`src/rtl/sram_port_arbiter.sv`:
```
// Read-port arbiter between the APB SRAM controller and the tile scanner for a
// two-port tile-map RAM; writes pass straight through, reads return after one cycle.
module sram_port_arbiter #(
  parameter int AW       = 10,
  parameter int DW       = 32,
  parameter int MAX_WAIT = 4
) (
  input  logic          PCLK,
  input  logic          PRESERN,
  input  logic          cpu_wen,
  input  logic          cpu_ren,
  input  logic [AW-1:0] cpu_waddr,
  input  logic [AW-1:0] cpu_raddr,
  input  logic [DW-1:0] cpu_wd,
  output logic [DW-1:0] cpu_rd,
  input  logic          disp_req,
  input  logic [AW-1:0] disp_addr,
  output logic          disp_gnt,
  output logic          disp_rvalid,
  output logic [DW-1:0] disp_rdata,
  output logic          ram_wen,
  output logic [AW-1:0] ram_waddr,
  output logic [DW-1:0] ram_wd,
  output logic          ram_ren,
  output logic [AW-1:0] ram_raddr,
  input  logic [DW-1:0] ram_rd
);

  localparam int CW = $clog2(MAX_WAIT + 1);

  typedef enum logic [1:0] {OWN_NONE, OWN_CPU, OWN_DISP} owner_t;

  owner_t          owner_d, owner_q;
  logic [CW-1:0]   wait_cnt_d, wait_cnt_q;
  logic            force_slot;
  logic            bypass_d, bypass_q;
  logic [DW-1:0]   byp_data_q;
  logic [DW-1:0]   cpu_hold_q, disp_hold_q;
  logic [DW-1:0]   ret_word;

  assign ram_wen   = PRESERN & cpu_wen;
  assign ram_waddr = PRESERN ? cpu_waddr : '0;
  assign ram_wd    = PRESERN ? cpu_wd : '0;

  // Scanner wins over the CPU only once it has been denied MAX_WAIT cycles in a row.
  always_comb begin
    owner_d    = OWN_NONE;
    force_slot = disp_req && (wait_cnt_q == CW'(MAX_WAIT));
    if (PRESERN) begin
      if (force_slot)    owner_d = OWN_DISP;
      else if (cpu_ren)  owner_d = OWN_CPU;
      else if (disp_req) owner_d = OWN_DISP;
    end
  end

  assign disp_gnt  = (owner_d == OWN_DISP);
  assign ram_ren   = (owner_d != OWN_NONE);
  assign ram_raddr = (owner_d == OWN_DISP) ? disp_addr : cpu_raddr;

  assign bypass_d  = ram_wen && ram_ren && (ram_waddr == ram_raddr);

  always_comb begin
    wait_cnt_d = wait_cnt_q;
    if (!disp_req || disp_gnt)
      wait_cnt_d = '0;
    else if (wait_cnt_q != CW'(MAX_WAIT))
      wait_cnt_d = wait_cnt_q + CW'(1);
  end

  // RAM returns old data on a same-address collision; the saved write word overrides it.
  assign ret_word    = bypass_q ? byp_data_q : ram_rd;
  assign cpu_rd      = (owner_q == OWN_CPU) ? ret_word : cpu_hold_q;
  assign disp_rvalid = (owner_q == OWN_DISP);
  assign disp_rdata  = disp_rvalid ? ret_word : disp_hold_q;

  always_ff @(posedge PCLK) begin
    if (!PRESERN) begin
      owner_q     <= OWN_NONE;
      wait_cnt_q  <= '0;
      bypass_q    <= 1'b0;
      byp_data_q  <= '0;
      cpu_hold_q  <= '0;
      disp_hold_q <= '0;
    end else begin
      owner_q    <= owner_d;
      wait_cnt_q <= wait_cnt_d;
      bypass_q   <= bypass_d;
      byp_data_q <= ram_wd;
      if (owner_q == OWN_CPU)  cpu_hold_q  <= ret_word;
      if (owner_q == OWN_DISP) disp_hold_q <= ret_word;
    end
  end

endmodule

```
`config.mk`:
```
export PLATFORM = asap7
export DESIGN_NAME = sram_port_arbiter
export DESIGN_NICKNAME = d
export VERILOG_FILES = /design/src/rtl/sram_port_arbiter.sv
export SDC_FILE = /design/constraint.sdc
export NUM_CORES = 1
export LEC_CHECK = 0
export BUFFER_PORTS_ARGS = -buffer_cell BUFx2_ASAP7_75t_R
export CAP_MARGIN = 20
export CORE_UTILIZATION = 39
export CORNER = BC
export CTS_BUF_LIST = BUFx4_ASAP7_75t_R
export DETAILED_ROUTE_END_ITERATION = 6
export PLACE_DENSITY = 0.66
export SLEW_MARGIN = 0
export SYNTH_ARGS = -nofsm -noshare
export SYNTH_HDL_FRONTEND = slang
export SYNTH_SLANG_ARGS = --single-unit
```
`constraint.sdc`:
```
# times in ps, capacitances in fF
create_clock -name PCLK -period 260 [get_ports PCLK]
set_clock_uncertainty 10 [all_clocks]
set_input_delay 13 -clock PCLK [delete_from_list [all_inputs] [get_ports PCLK]]
set_output_delay 13 -clock PCLK [all_outputs]
set_load 5 [all_outputs]
```
`asap7_excerpts/config.mk`:
```
# From asap7/config.mk (excerpt)
# A value set with ?= is a default, which the design's own settings replace.
export DONT_USE_CELLS          = *x1p*_ASAP7* *xp*_ASAP7*
export DONT_USE_CELLS          += SDF* ICG*
export IO_PLACER_H             ?= M4
export IO_PLACER_V             ?= M5
export MIN_ROUTING_LAYER       ?= M2
export MIN_CLK_ROUTING_LAYER   ?= M4
export MAX_ROUTING_LAYER       ?= M7
```
`asap7_excerpts/tech.lef`:
```
# From asap7/lef/asap7_tech_1x_201209.lef (excerpt)
LAYER M2
  TYPE ROUTING ;
  DIRECTION HORIZONTAL ;
  WIDTH 0.018 ;
  PITCH 0.045 0.036 ;
END M2
LAYER M3
  TYPE ROUTING ;
  DIRECTION VERTICAL ;
  PITCH 0.036 ;
  WIDTH 0.018 ;
END M3
LAYER M4
  TYPE ROUTING ;
  DIRECTION HORIZONTAL ;
  PITCH 0.048 ;
  WIDTH 0.024 ;
END M4
LAYER M5
  TYPE ROUTING ;
  DIRECTION VERTICAL ;
  PITCH 0.048 ;
  WIDTH 0.024 ;
END M5
LAYER M6
  TYPE ROUTING ;
  DIRECTION HORIZONTAL ;
  PITCH 0.064 ;
  WIDTH 0.032 ;
END M6
LAYER M7
  TYPE ROUTING ;
  DIRECTION VERTICAL ;
  PITCH 0.064 ;
  WIDTH 0.032 ;
  TYPE ROUTING ;
  DIRECTION VERTICAL ;
END M7
# From asap7/lef/asap7sc7p5t_28_R_1x_220121a.lef (excerpt)
SITE asap7sc7p5t
  CLASS CORE ;
  SIZE 0.054 BY 0.270 ;
END asap7sc7p5t
```
`asap7_excerpts/setRC.tcl`:
```
# From asap7/setRC.tcl (excerpt)
# Resistance in kohm and capacitance in fF, per um of wire. Final timing uses extracted values instead.
set_layer_rc -layer M2 -resistance 4.62311E-02 -capacitance 1.84542E-01
set_layer_rc -layer M3 -resistance 3.63251E-02 -capacitance 1.53955E-01
set_layer_rc -layer M4 -resistance 2.03083E-02 -capacitance 1.89434E-01
set_layer_rc -layer M5 -resistance 1.93005E-02 -capacitance 1.71593E-01
set_layer_rc -layer M6 -resistance 1.18619E-02 -capacitance 1.76146E-01
set_layer_rc -layer M7 -resistance 1.25311E-02 -capacitance 1.47030E-01
set_wire_rc -signal -resistance 3.23151E-02 -capacitance 1.73323E-01
set_wire_rc -clock -resistance 5.13971E-02 -capacitance 1.44549E-01
```
`asap7_excerpts/cells.lib`:
```
/* An excerpt, not the whole library; the values are those that the flow read. Cells: for some kinds
   of gate, the type with the most instances after synthesis of run 1. It also covers part of the
   worst setup path after synthesis of run 1. Delay tables are given for some arcs of that path, cut
   to the rows and columns near its slews and loads. Where several tables fit an arc's edges, the
   slowest sets its delay; tables that set no delay on this path are left out. The other tables are
   samples, cut to their first index points. Units and nominal conditions, the same in each file,
   are given once. Other cells, attributes and tables are omitted. */
/* asap7/lib/NLDM/asap7sc7p5t_AO_RVT_FF_nldm_211120.lib.gz */
library (asap7sc7p5t_AO_RVT_FF_nldm_211120) {
  delay_model : table_lookup;
  capacitive_load_unit (1,ff);
  leakage_power_unit : "1pW";
  time_unit : "1ps";
  voltage_unit : "1V";
  nom_temperature : 0;
  nom_voltage : 0.77;
  operating_conditions (PVT_0P77V_0C) {
    process : 1;
    temperature : 0;
    voltage : 0.77;
  }
  lu_table_template (delay_template_7x7_x1) {
    variable_1 : input_net_transition;
    variable_2 : total_output_net_capacitance;
  }
  cell (AOI21x1_ASAP7_75t_R) {
    area : 0.11664;
    leakage_power () {
      value : 80.7926;
    }
    pin (Y) {
      direction : output;
      function : "(!A1 * !B) + (!A2 * !B)";
      max_capacitance : 23.04;
    }
    pin (A1) {
      direction : input;
      capacitance : 1.23979;
    }
    pin (A2) {
      direction : input;
      capacitance : 1.08977;
    }
    pin (B) {
      direction : input;
      capacitance : 1.24162;
    }
  }
  cell (AOI221x1_ASAP7_75t_R) {
    area : 0.20412;
    pin (Y) {
      direction : output;
      function : "(!A1 * !B1 * !C) + (!A1 * !B2 * !C) + (!A2 * !B1 * !C) + (!A2 * !B2 * !C)";
      max_capacitance : 46.08;
      timing () {
        related_pin : "B2";
        timing_sense : negative_unate;
        timing_type : combinational;
        when : "(A1 * !A2 * B1 * !C)";
        cell_rise (delay_template_7x7_x1) {
          index_1 ("5, 10, 20");
          index_2 ("1.44, 2.88");
          values ( \
            "12.6724, 18.1373", \
            "13.9264, 19.3774", \
            "16.2399, 21.8185" \
          );
        }
      }
    }
    pin (A1) {
      direction : input;
      capacitance : 0.975663;
    }
    pin (A2) {
      direction : input;
      capacitance : 0.929709;
    }
    pin (B1) {
      direction : input;
      capacitance : 0.978058;
    }
    pin (B2) {
      direction : input;
      capacitance : 0.937198;
    }
    pin (C) {
      direction : input;
      capacitance : 0.953341;
    }
  }
}
/* asap7/lib/NLDM/asap7sc7p5t_INVBUF_RVT_FF_nldm_220122.lib.gz */
library (asap7sc7p5t_INVBUF_RVT_FF_nldm_211120) {
  lu_table_template (delay_template_7x7_x1) {
    variable_1 : input_net_transition;
    variable_2 : total_output_net_capacitance;
  }
  cell (BUFx6f_ASAP7_75t_R) {
    area : 0.1458;
    pin (Y) {
      direction : output;
      function : "A";
      max_capacitance : 184.32;
      timing () {
        related_pin : "A";
        timing_sense : positive_unate;
        timing_type : combinational;
        cell_fall (delay_template_7x7_x1) {
          index_1 ("10, 20");
          index_2 ("5.76, 11.52, 23.04");
          values ( \
            "14.9841, 17.745, 22.5971", \
            "18.0847, 20.795, 25.6444" \
          );
        }
      }
    }
    pin (A) {
      direction : input;
      capacitance : 1.33316;
    }
  }
}
/* asap7/lib/NLDM/asap7sc7p5t_SIMPLE_RVT_FF_nldm_211120.lib.gz */
library (asap7sc7p5t_SIMPLE_RVT_FF_nldm_250407) {
  lu_table_template (delay_template_7x7) {
    variable_1 : input_net_transition;
    variable_2 : total_output_net_capacitance;
  }
  power_lut_template (power_template_7x7) {
    variable_1 : input_transition_time;
    variable_2 : total_output_net_capacitance;
  }
  cell (AND2x2_ASAP7_75t_R) {
    area : 0.08748;
    cell_leakage_power : 91.3895;
    leakage_power () {
      value : 91.3895;
    }
    pin (Y) {
      direction : output;
      function : "(A * B)";
      max_capacitance : 92.16;
      internal_power () {
        related_pin : "B";
        rise_power (power_template_7x7) {
          index_1 ("5, 10, 20");
          index_2 ("1.44, 2.88");
          values ( \
            "0.577474, 0.596758", \
            "0.568742, 0.585598", \
            "0.557753, 0.568179" \
          );
        }
      }
    }
    pin (A) {
      direction : input;
      capacitance : 0.565527;
    }
    pin (B) {
      direction : input;
      capacitance : 0.577011;
    }
  }
  cell (AND4x2_ASAP7_75t_R) {
    area : 0.11664;
    pin (Y) {
      direction : output;
      function : "(A * B * C * D)";
      max_capacitance : 92.16;
      timing () {
        related_pin : "D";
        timing_sense : positive_unate;
        timing_type : combinational;
        cell_rise (delay_template_7x7) {
          index_1 ("5, 10");
          index_2 ("1.44, 2.88");
          values ( \
            "26.2911, 29.5639", \
            "26.9154, 30.1883" \
          );
        }
      }
    }
    pin (A) {
      direction : input;
      capacitance : 0.656848;
    }
    pin (B) {
      direction : input;
      capacitance : 0.613642;
    }
    pin (C) {
      direction : input;
      capacitance : 0.611367;
    }
    pin (D) {
      direction : input;
      capacitance : 0.629098;
    }
  }
  cell (NAND2x1_ASAP7_75t_R) {
    area : 0.08748;
    cell_leakage_power : 73.0228;
    leakage_power () {
      value : 73.0228;
    }
    pin (Y) {
      direction : output;
      function : "(!A) + (!B)";
      max_capacitance : 46.08;
    }
    pin (A) {
      direction : input;
      capacitance : 1.07898;
    }
    pin (B) {
      direction : input;
      capacitance : 1.08055;
    }
  }
  cell (OR3x1_ASAP7_75t_R) {
    area : 0.08748;
    pin (Y) {
      direction : output;
      function : "(A) + (B) + (C)";
      max_capacitance : 46.08;
      timing () {
        related_pin : "C";
        timing_sense : positive_unate;
        timing_type : combinational;
        cell_fall (delay_template_7x7) {
          index_1 ("10, 20");
          index_2 ("0.72, 1.44");
          values ( \
            "20.6325, 23.1986", \
            "22.3352, 24.8895" \
          );
        }
      }
    }
    pin (A) {
      direction : input;
      capacitance : 0.653695;
    }
    pin (B) {
      direction : input;
      capacitance : 0.613187;
    }
    pin (C) {
      direction : input;
      capacitance : 0.646268;
    }
  }
}
/* asap7/lib/NLDM/asap7sc7p5t_SEQ_RVT_FF_nldm_220123.lib */
library (asap7sc7p5t_SEQ_RVT_FF_nldm_220123) {
  lu_table_template (delay_template_7x7) {
    variable_1 : input_net_transition;
    variable_2 : total_output_net_capacitance;
  }
  power_lut_template (passive_power_template_7x1) {
    variable_1 : input_transition_time;
  }
  cell (DFFHQNx1_ASAP7_75t_R) {
    area : 0.2916;
    leakage_power () {
      value : 150.698;
    }
    pin (QN) {
      direction : output;
      function : "IQN";
      max_capacitance : 46.08;
      timing () {
        related_pin : "CLK";
        timing_sense : non_unate;
        timing_type : rising_edge;
        cell_rise (delay_template_7x7) {
          index_1 ("5, 10");
          index_2 ("2.88, 5.76");
          values ( \
            "42.5329, 51.6495", \
            "44.0722, 53.2093" \
          );
        }
      }
    }
    pin (CLK) {
      direction : input;
      capacitance : 0.52201;
      internal_power () {
        when : "(!D * !QN)";
        fall_power (passive_power_template_7x1) {
          index_1 ("5, 10");
          values ( \
            "0.729938, 0.724046" \
          );
        }
      }
    }
    pin (D) {
      direction : input;
      capacitance : 0.62135;
    }
    ff (IQN,IQNN) {
      clocked_on : "CLK";
      next_state : "!D";
    }
  }
}
```
=== Word-level counts from Yosys, hierarchy flattened ===
Cells that the tools add are included.

* Multiply operators: 0
* Muxes and demuxes: 10
* Bitwise logic cells: 2
* Add/subtract/negate cells: 1
* Magnitude comparators: 0
* Shift operators: 0
* Reductions and logical operators: 7
* Equal/unequal tests: 6
* Div/mod/pow operators: 0

{| class="wikitable"
|+ Operator list
! kind !! number
|-
| $mux W32 || 4
|-
| $mux W10 || 2
|-
| $eq A10 B10 Y1 || 1
|-
| $mux W2 || 4
|-
| $eq A2 B2 Y1 const B || 2
|-
| $add A3 B1 Y3 const B || 1
|-
| $eq A3 B3 Y1 const B || 1
|-
| $logic_and A1 B1 Y1 || 3
|-
| $ne A3 B3 Y1 const B || 1
|-
| $eq A2 B1 Y1 const B || 1
|-
| $reduce_bool A2 Y1 || 1
|-
| $reduce_or A2 Y1 || 1
|-
| $and A1 B1 Y1 || 1
|-
| $logic_not A1 Y1 || 1
|-
| $logic_or A1 B1 Y1 || 1
|-
| $not A1 Y1 || 1
|}

* Memories: 0
* Memory bits (read-only): 0
* Memory bits (writable): 0
* Flip-flop bits (word level): 102
* Bits of input ports: 99
* Bits in latches: 0

=== Logic depth before layout (Yosys ltp) ===
Gate-level depths: netlist of run 1.

* Depth in word-level cells: 8
* Mapped depth: 7
* Mapped depth without buffers: 6

=== Worst setup path before layout of run 1 ===
Ideal clock, no wire load.

* Kind: reg-to-reg
* From: register wait_cnt_q[1]
* To: register bypass_q
* Cell stages (with the launch flop): 8
* Data required time: 234.6 ps
* Library setup time: 15.4 ps
* Buffers on the path: 1
* Data arrival time: 184.5 ps
* Clock period less this slack: 209.8 ps
* Setup slack: 50.2 ps
* Cells stage by stage: DFFHQNx1 > INVx3 > OR3x1 > BUFx6f > AOI221x1 > OA222x2 > AND3x1 > AND4x2

* Cells in the longest elaborated chain, start to end: 8
* Elaborated cells between the ends (all ways): 10
* Those cells by class: eq/ne: 3; mux: 3; reduce/logical: 4

{| class="wikitable"
|+ RTL lines
! what !! line !! text
|-
| start, declared || 34 || <nowiki>logic [CW-1:0] wait_cnt_d, wait_cnt_q;</nowiki>
|-
| start signal, assigned || 86 || <nowiki>wait_cnt_q <= wait_cnt_d;</nowiki>
|-
| $eq A3 B3 Y1 * || 48 || <nowiki>force_slot = disp_req && (wait_cnt_q == CW'(MAX_WAIT));</nowiki>
|-
| $logic_and A1 B1 Y1 * || 48 ||
|-
| $mux W2 * || 50 || <nowiki>if (force_slot) owner_d = OWN_DISP;</nowiki>
|-
| $mux W2 * || 49 || <nowiki>if (PRESERN) begin</nowiki>
|-
| $eq A2 B2 Y1 || 58 || <nowiki>assign ram_raddr = (owner_d == OWN_DISP) ? disp_addr : cpu_raddr;</nowiki>
|-
| $mux W10 || 58 ||
|-
| $eq A10 B10 Y1 || 60 || <nowiki>assign bypass_d = ram_wen && ram_ren && (ram_waddr == ram_raddr);</nowiki>
|-
| $logic_and A1 B1 Y1 * || 60 ||
|-
| end signal, assigned || 87 || <nowiki>bypass_q <= bypass_d;</nowiki>
|-
| end, declared || 36 || <nowiki>logic bypass_d, bypass_q;</nowiki>
|}

Mark *: on every way between the ends. The rest lies on a longest branch, timed or not.
A chain may end at the register's enable or synchronous reset.

=== Final worst setup path of run 1 ===
* From: register owner_q[1]
* To: output disp_rdata[14]

* Cells in the longest elaborated chain, start to end: 2

{| class="wikitable"
|+ RTL lines
! what !! line !! text
|-
| start, declared || 33 || <nowiki>owner_t owner_d, owner_q;</nowiki>
|-
| start signal, assigned || 85 || <nowiki>owner_q <= owner_d;</nowiki>
|-
| $eq A2 B2 Y1 || 73 || <nowiki>assign disp_rvalid = (owner_q == OWN_DISP);</nowiki>
|-
| $mux W32 || 74 || <nowiki>assign disp_rdata = disp_rvalid ? ret_word : disp_hold_q;</nowiki>
|-
| end, declared || 20 || <nowiki>output logic [DW-1:0] disp_rdata,</nowiki>
|}

No other way between the ends.

=== Cells and area after synthesis of run 1, for the excerpt's cell types ===
{| class="wikitable"
|+ Cells by type
! library cell !! number !! area of all instances (µm²)
|-
| AND2x2 || 214 || 18.721
|-
| DFFHQNx1 || 102 || 29.743
|-
| AOI21x1 || 64 || 7.465
|-
| NAND2x1 || 40 || 3.499
|-
| AOI221x1 || 7 || 1.429
|-
| BUFx6f || 4 || 0.583
|-
| AND4x2 || 1 || 0.117
|-
| OR3x1 || 1 || 0.087
|-
| other types (23) || 132 || 12.116
|-
| all cells || 565 || 73.760
|}

=== Worst setup path after synthesis of run 1, arc by arc ===
Ideal clock, no wire load.

* Kind: reg-to-reg
* Launch clock arrival: 0.0 ps

{| class="wikitable"
|+ Arc by arc
! library cell !! timing arc !! transitions !! input slew (ps) !! load (fF) !! cell delay (ps) !! arrival at the output (ps)
|-
| DFFHQNx1 || CLK->QN || rise->rise || 0.0 || 4.19 || 45.1 || 45.1
|-
| INVx3 || A->Y || rise->fall || 33.2 || 3.01 || 9.8 || 55.0
|-
| OR3x1 || C->Y || fall->fall || 12.1 || 1.33 || 23.2 || 78.1
|-
| BUFx6f || A->Y || fall->fall || 12.0 || 7.13 || 16.3 || 94.4
|-
| AOI221x1 || B2->Y || fall->rise || 9.5 || 2.62 || 18.3 || 112.7
|-
| OA222x2 || A2->Y || rise->rise || 30.0 || 0.61 || 29.7 || 142.4
|-
| AND3x1 || B->Y || rise->rise || 8.8 || 0.63 || 17.2 || 159.6
|-
| AND4x2 || D->Y || rise->rise || 8.7 || 0.62 || 24.9 || 184.5
|}

* Data arrival time: 184.5 ps
* Data required time: 234.6 ps
* Setup slack: 50.2 ps

==> results.toml, run 1 <==
[layout]
drive_gt1_frac = 0.730
num-fill-cells = 977
antenna_cells = 0
fin_nets = 1019
postLayoutCoreUtil = 0.560
areaGrowthSynthToFinish_pct = 40.7

[sta]
slew_violations = 0
rsz0062_at_grt = "false"
setup_ws_ps = 11.0
setup_viol = 0
fin_crit_ps = 249
finalSetupTns_ps = 0
period_share = 0.958
relSlewSlack = 0.571
tightest_slew_ps = 137
hold_violations = 0
max_freq_ghz = 4.02

[grt]
grt.overflow.total = 0
grt_max_degree = 65
grt_pass1_wl_mm = 2.91
grtUsageTotal = 0.0910
first_global_vias = 6193

[placement]
place_congestion = 0.550
dpl_worst_slack_ps = 31.3
io_buffers = 218
post-dp-hpwl_mm = 1.27

[clocking]
insertion_delay_ps = 50
cts_root_buf = "BUFx4"
cts.sinks = 102
cts_tree = "done"
numCtsBuffers = 9
cts_buffer_depth = 2
clkSlewWorstSetupHoldPaths_ps = 24
htreeDepth = 3

[route]
totalWireLength_mm = 1.82
final_antenna_net_count = 0
drc = 0
first_iter_violations = 38
vias_per_cell = 5.91
dr.pass1.iters = 3
wl_per_cell_um = 1.77
via_count = 6061

[yosys]
synth_cells = 565
syn-cell-area_um2 = 73.8
synthArstFlopShare = 0
synth_area_per_cell_um2 = 0.131
synth.most_common_cell = "AND2x2"
synth_sequential_area_ratio = 0.403
synthFlopType = "DFFHQNx1"
synth_top_area_frac = 0.403
synth_commonest_cells = "AND2x2 (214), DFFHQNx1 (102), AOI21x1 (64)"
yosys.area.top_type = "DFFHQNx1"
synth_seq_cells = 102
yosys_warnings = 1
synth_area_leaders = "DFFHQNx1 (40%), AND2x2 (25%), AOI21x1 (10%)"
ys_types = 31
syn_nets = 664

[die]
die_w_um = 15.8
core-area_um2 = 185
dieArea_um2 = 248
start_util = 0.398
io_pins = 219
rows = 50
dieHeight_um = 15.8

[setup_path]
endpoint_kind = "primary output"
crit_path_start_kind = "flop"
crit_required_ps = 237
cp.arrival_ps = 226
path_max_fanout = 32
worstSetupPathType = "reg -> out"

[run_status]
status = "finished clean"

[power]
comb_power_share = 0.311
internal_power_uw = 934
leakage_uw = 0.0681
ir_drop_mv = 3.27
power_density_nw_per_um2 = 13400
switchingPower_uw = 454
p_clk_frac = 0.230
p_sw_frac = 0.327
sequentialPowerShare = 0.458

[flow_run]
maxCapViolations = 0

[hold_path]
hold_class = "in -> reg"
placed cells by master (no fill, tap or decap), types with 2 or more instances in the layout:
cell and instances:
OR2x2 3, INVx3 2, OA211x2 3, XOR2x2 3, AOI221x1 7, BUFx6f 4, OR3x2 3, AND3x1 13
INVx1 16, BUFx3 12, DFFHQNx1 101, NAND2x1 40, BUFx2 367, BUFx4 9, INVx2 5, AND2x4 3
INVx5 2, OAI21x1 3, AOI21x1 64, OA21x2 36, AND2x2 214
state kept, by name, summed over array words and instances (netlist names):
register	count
bypass_q	1
owner_q	2
cpu_hold_q	32
wait_cnt_q	3
byp_data_q	32
disp_hold_q	32
path summary, 6_finish.rpt:
check / slack [ps] / to / start / cells after the start
setup / recovery: 11 / disp_rdata[14] / owner_q[1] / 5
hold / removal: 1 / disp_hold_q[27] / ram_rd[27] / 6
setup reg to reg: 22 / bypass_q / wait_cnt_q[1] / 7
hold reg to reg: 37 / cpu_hold_q[14] / cpu_hold_q[14] / 2
what timing repair did:
| item | in CTS | in global routing |
|---|---|---|
| hold buffers | 152 | 1 |
| setup buffers | 0 | 3 |
| resized for setup | 0 | 6 |
| setup endpoints to repair | 0 | 46 |
| hold endpoints to repair | 61 | 1 |
per-stage QoR:
stage	area, um2	power (uW)	hold WS, ps	instances
3_5_place_dp	90.4	1040	17.6	853
5_1_grt	104	1430	0.195	1025
2_1_floorplan	73.8	929	5.15	565
4_1_cts	103	1390	0.122	1021
6_report	104	1390	1.46	1025
3_3_place_gp	90.4	1040	17.6	853
worst max-delay path, cell delays in order, from the launching register on:
cell,delay [ps]
DFFHQNx1,45
INVx1,9
NAND2x1,14
BUFx3,46
AOI21x1,18
BUFx2,25
metal layers:
metal  share of wire  global-route usage  up-vias  routed length [um]
M3              0.46               0.182      332                 835
M4              0.10              0.0401      112                 184
M6                 0                   0        0                   0
M7                 0                   0        -                   0
M1                 -                   -     2512                   -
M5             0.048              0.0290        2                  88
M2              0.39               0.193     3103                 710
kinds of logic after synthesis:
family	share of synthesized area
flip-flops	0.403
AND/OR/NAND/NOR	0.335
XOR/XNOR	0.0111
AO/OA/AOI/OAI	0.194
buffers and inverters	0.0571
area by class of cell:
class                   count  area [um2]  share of cell area
repair buffers            384        28.6               0.276
multi-input cells         403        39.8               0.384
well taps                 100        2.92              0.0281
flip-flops and latches    102        29.8               0.287
clock buffers               9       0.919             0.00885
clock inverters             7       0.831             0.00801
inverters                  20       0.948             0.00913
power by group through the flow:
stage | Combinational (uW) | Sequential [uW] | Clock, uW
2_1_floorplan | 271 | 658 | 0
3_3_place_gp | 380 | 659 | 0
3_5_place_dp | 382 | 659 | 0
4_1_cts | 431 | 637 | 324
5_1_grt | 449 | 638 | 341
6_report | 432 | 636 | 320
No activity file was read; power rests on OpenSTA's default activity.
==> run 2: changes to the inputs <==
- ABC_AREA: not set -> 1
- CTS_CLUSTER_SIZE: not set -> 10
==> run 2 against run 1 <==
  * The run now ends with setup timing unresolved
  * Sequential cell count unchanged
  * Largest cell class unchanged
  * Cell area increased by 3.4%
  * Critical endpoint is now cpu_rd[20]
  * Non-clock buffer count increased by 29
  * Clock power about the same
  * Global-route usage decreased by 0.14 points
  * Critical path type unchanged
  * First-iteration DRC count increased to 3.1 times the previous value
  * Clock-buffer cell count increased by 1
==> results.toml, run 2 <==
[die]
rows = 50
io_pins = 219
core-area_um2 = 186
dieArea_um2 = 251
die_w_um = 15.8
start_util = 0.402
dieHeight_um = 15.8

[sta]
setup_viol = 19
setup_ws_ps = -11.6
max_freq_ghz = 3.68
relSlewSlack = 0.431
hold_ws_ps = 3.26
slew_violations = 0
period_share = 1.04
hold_violations = 0
tightest_slew_ps = 182
fin_crit_ps = 272

[yosys]
yosys.area.top_type = "DFFHQNx1"
synthArstFlopShare = 0
yosys_warnings = 1
synth_cells = 612
synth_area_per_cell_um2 = 0.122
synth_sequential_area_ratio = 0.398
synth_area_leaders = "DFFHQNx1 (40%), AND2x2 (17%), NOR2x1 (14%)"
syn-cell-area_um2 = 74.7
synth_compound_area_frac = 0.175
synth_commonest_cells = "AND2x2 (145), NOR2x1 (118), DFFHQNx1 (102)"
synth-simple-area-share = 0.360
yosys.area_share.xor_xnor = 0.00215
synth_fa_ha_area_frac = 0
synthFlopType = "DFFHQNx1"
synth.most_common_cell = "AND2x2"
ys_types = 18
synth_comb_area_leader = "simple AND/OR/NAND/NOR gates"
syn_nets = 711
synth_seq_cells = 102
synth_top_area_frac = 0.398

[layout]
drive_gt1_frac = 0.584
antenna_cells = 0
mostFrequentLayoutCell = "BUFx2"
final_cell_mix = "BUFx2 (389), AND2x2 (145), NOR2x1 (113)"
fin_nets = 1092
reg.largest.list = "byp_data_q (32), cpu_hold_q (32), disp_hold_q (32)"
design_area_um2 = 107
areaGrowthSynthToFinish_pct = 43.7

[route]
drc = 0
dr_wl_m3_um = 842
m2Wirelength_um = 709
vias_per_cell = 5.83
m4RoutedLength_um = 209
totalWireLength_mm = 1.85
final_antenna_net_count = 0
wl_per_cell_um = 1.69
dr.pass1.iters = 3
via_count = 6405
first_iter_violations = 118
highest_layer = "M5"

[grt]
grt.overflow.total = 0
first_global_vias = 6272
grtUsageTotal = 0.0895
grt_max_degree = 78
grt_pass1_wl_mm = 2.93

[clocking]
cts.sinks = 102
numCtsBuffers = 9
cts_buffer_depth = 2
cts_tree = "done"
clkSlewWorstSetupHoldPaths_ps = 26
cts_root_buf = "BUFx4"
insertion_delay_ps = 51
htreeDepth = 3

[setup_path]
cp.arrival_ps = 249
path_max_fanout = 64
crit_path_start_kind = "flop"
crit_required_ps = 237
endpoint_kind = "primary output"
worstSetupPathType = "reg -> out"

[placement]
io_buffers = 218
post-dp-hpwl_mm = 1.28
place_congestion = 0.561
detailed_place.area_um2 = 91.1

[power]
power_density_nw_per_um2 = 12500
leakage_uw = 0.0683
ir_drop_mv = 3.31
total_power_uw = 1340

[run_status]
violations = "setup timing"
status = "finished with violations"

[flow_run]
maxCapViolations = 0

[hold_path]
hold_class = "in -> reg"
[run 2: changes by cell type after synthesis, sizes merged, moves of 13 or more]
cell   delta
AND2     -72
AO21     +96
AOI21    -43
INV      +13
NAND2    -21
NOR2    +118
OA21     -36
OAI21    +14
[run 2: cell families (layout without fill, tap and decap cells)]
| logic type | Yosys count | in the layout |
|---|---|---|
| flip-flops | 102 | 102 |
| XOR/XNOR | 1 | 1 |
| AO/OA/AOI/OAI | 136 | 136 |
| AND/OR/NAND/NOR | 297 | 297 |
| buffers and inverters | 76 | 462 |
[run 2: layout make-up]
| class | count | area, um2 |
|---|---|---|
| well taps | 100 | 2.92 |
| inverters | 33 | 1.44 |
| multi-input cells | 434 | 40.4 |
| fillers | 916 | 78.6 |
| flip-flops and latches | 102 | 29.8 |
| clock inverters | 6 | 0.758 |
| repair buffers | 413 | 31.0 |
| clock buffers | 10 | 1.02 |
[run 2: worst paths after layout]
kind         cells past startpoint             to  slack [ps]     startpoint
max                              6     cpu_rd[20]         -12     owner_q[0]
min                              4     owner_q[0]           3        cpu_ren
max reg2reg                     14       bypass_q          10  wait_cnt_q[0]
min reg2reg                      1  wait_cnt_q[0]          39  wait_cnt_q[0]
[run 2: stage by stage]
step | setup TNS, ps | worst slack (ps) | util | cells
final | -145 | -11.6 | 0.577 | 1098
after floorplan | 0 | 61.4 | - | 612
after CTS | 0 | 5.81 | 0.567 | 1082
after global placement | 0 | 43.7 | 0.490 | 895
after global routing | -156 | -13.0 | 0.577 | 1098
after detailed placement | 0 | 39.6 | 0.490 | 895
[run 2: report_power, final]
part	switching [uW]	internal [uW]	total (uW)	leakage, uW
Sequential	11.4	613	624	0.0166
Clock	214	109	323	0.00118
Combinational	205	187	392	0.0505
[run 2: per-layer routing]
layer,global-route usage,vias up
M7,0,-
M6,0,0
M5,0.0311,0
M4,0.0402,106
M3,0.175,380
M2,0.192,3242
M1,-,2677
[run 2: timing repair]
action                                  4_1_cts  5_1_grt
gates resized for setup                       0       11
endpoints found under the setup margin        0       32
hold endpoints to repair                     99        0
setup buffers                                 0       16
hold buffers                                171        0
[run 2: worst max-delay path, cell delays in order, from the launching register on]
cell	delay, ps
DFFHQNx1	38
INVx1	14
AND2x2	17
BUFx10	21
NOR2x1	17
AO21x1	21
BUFx2	21
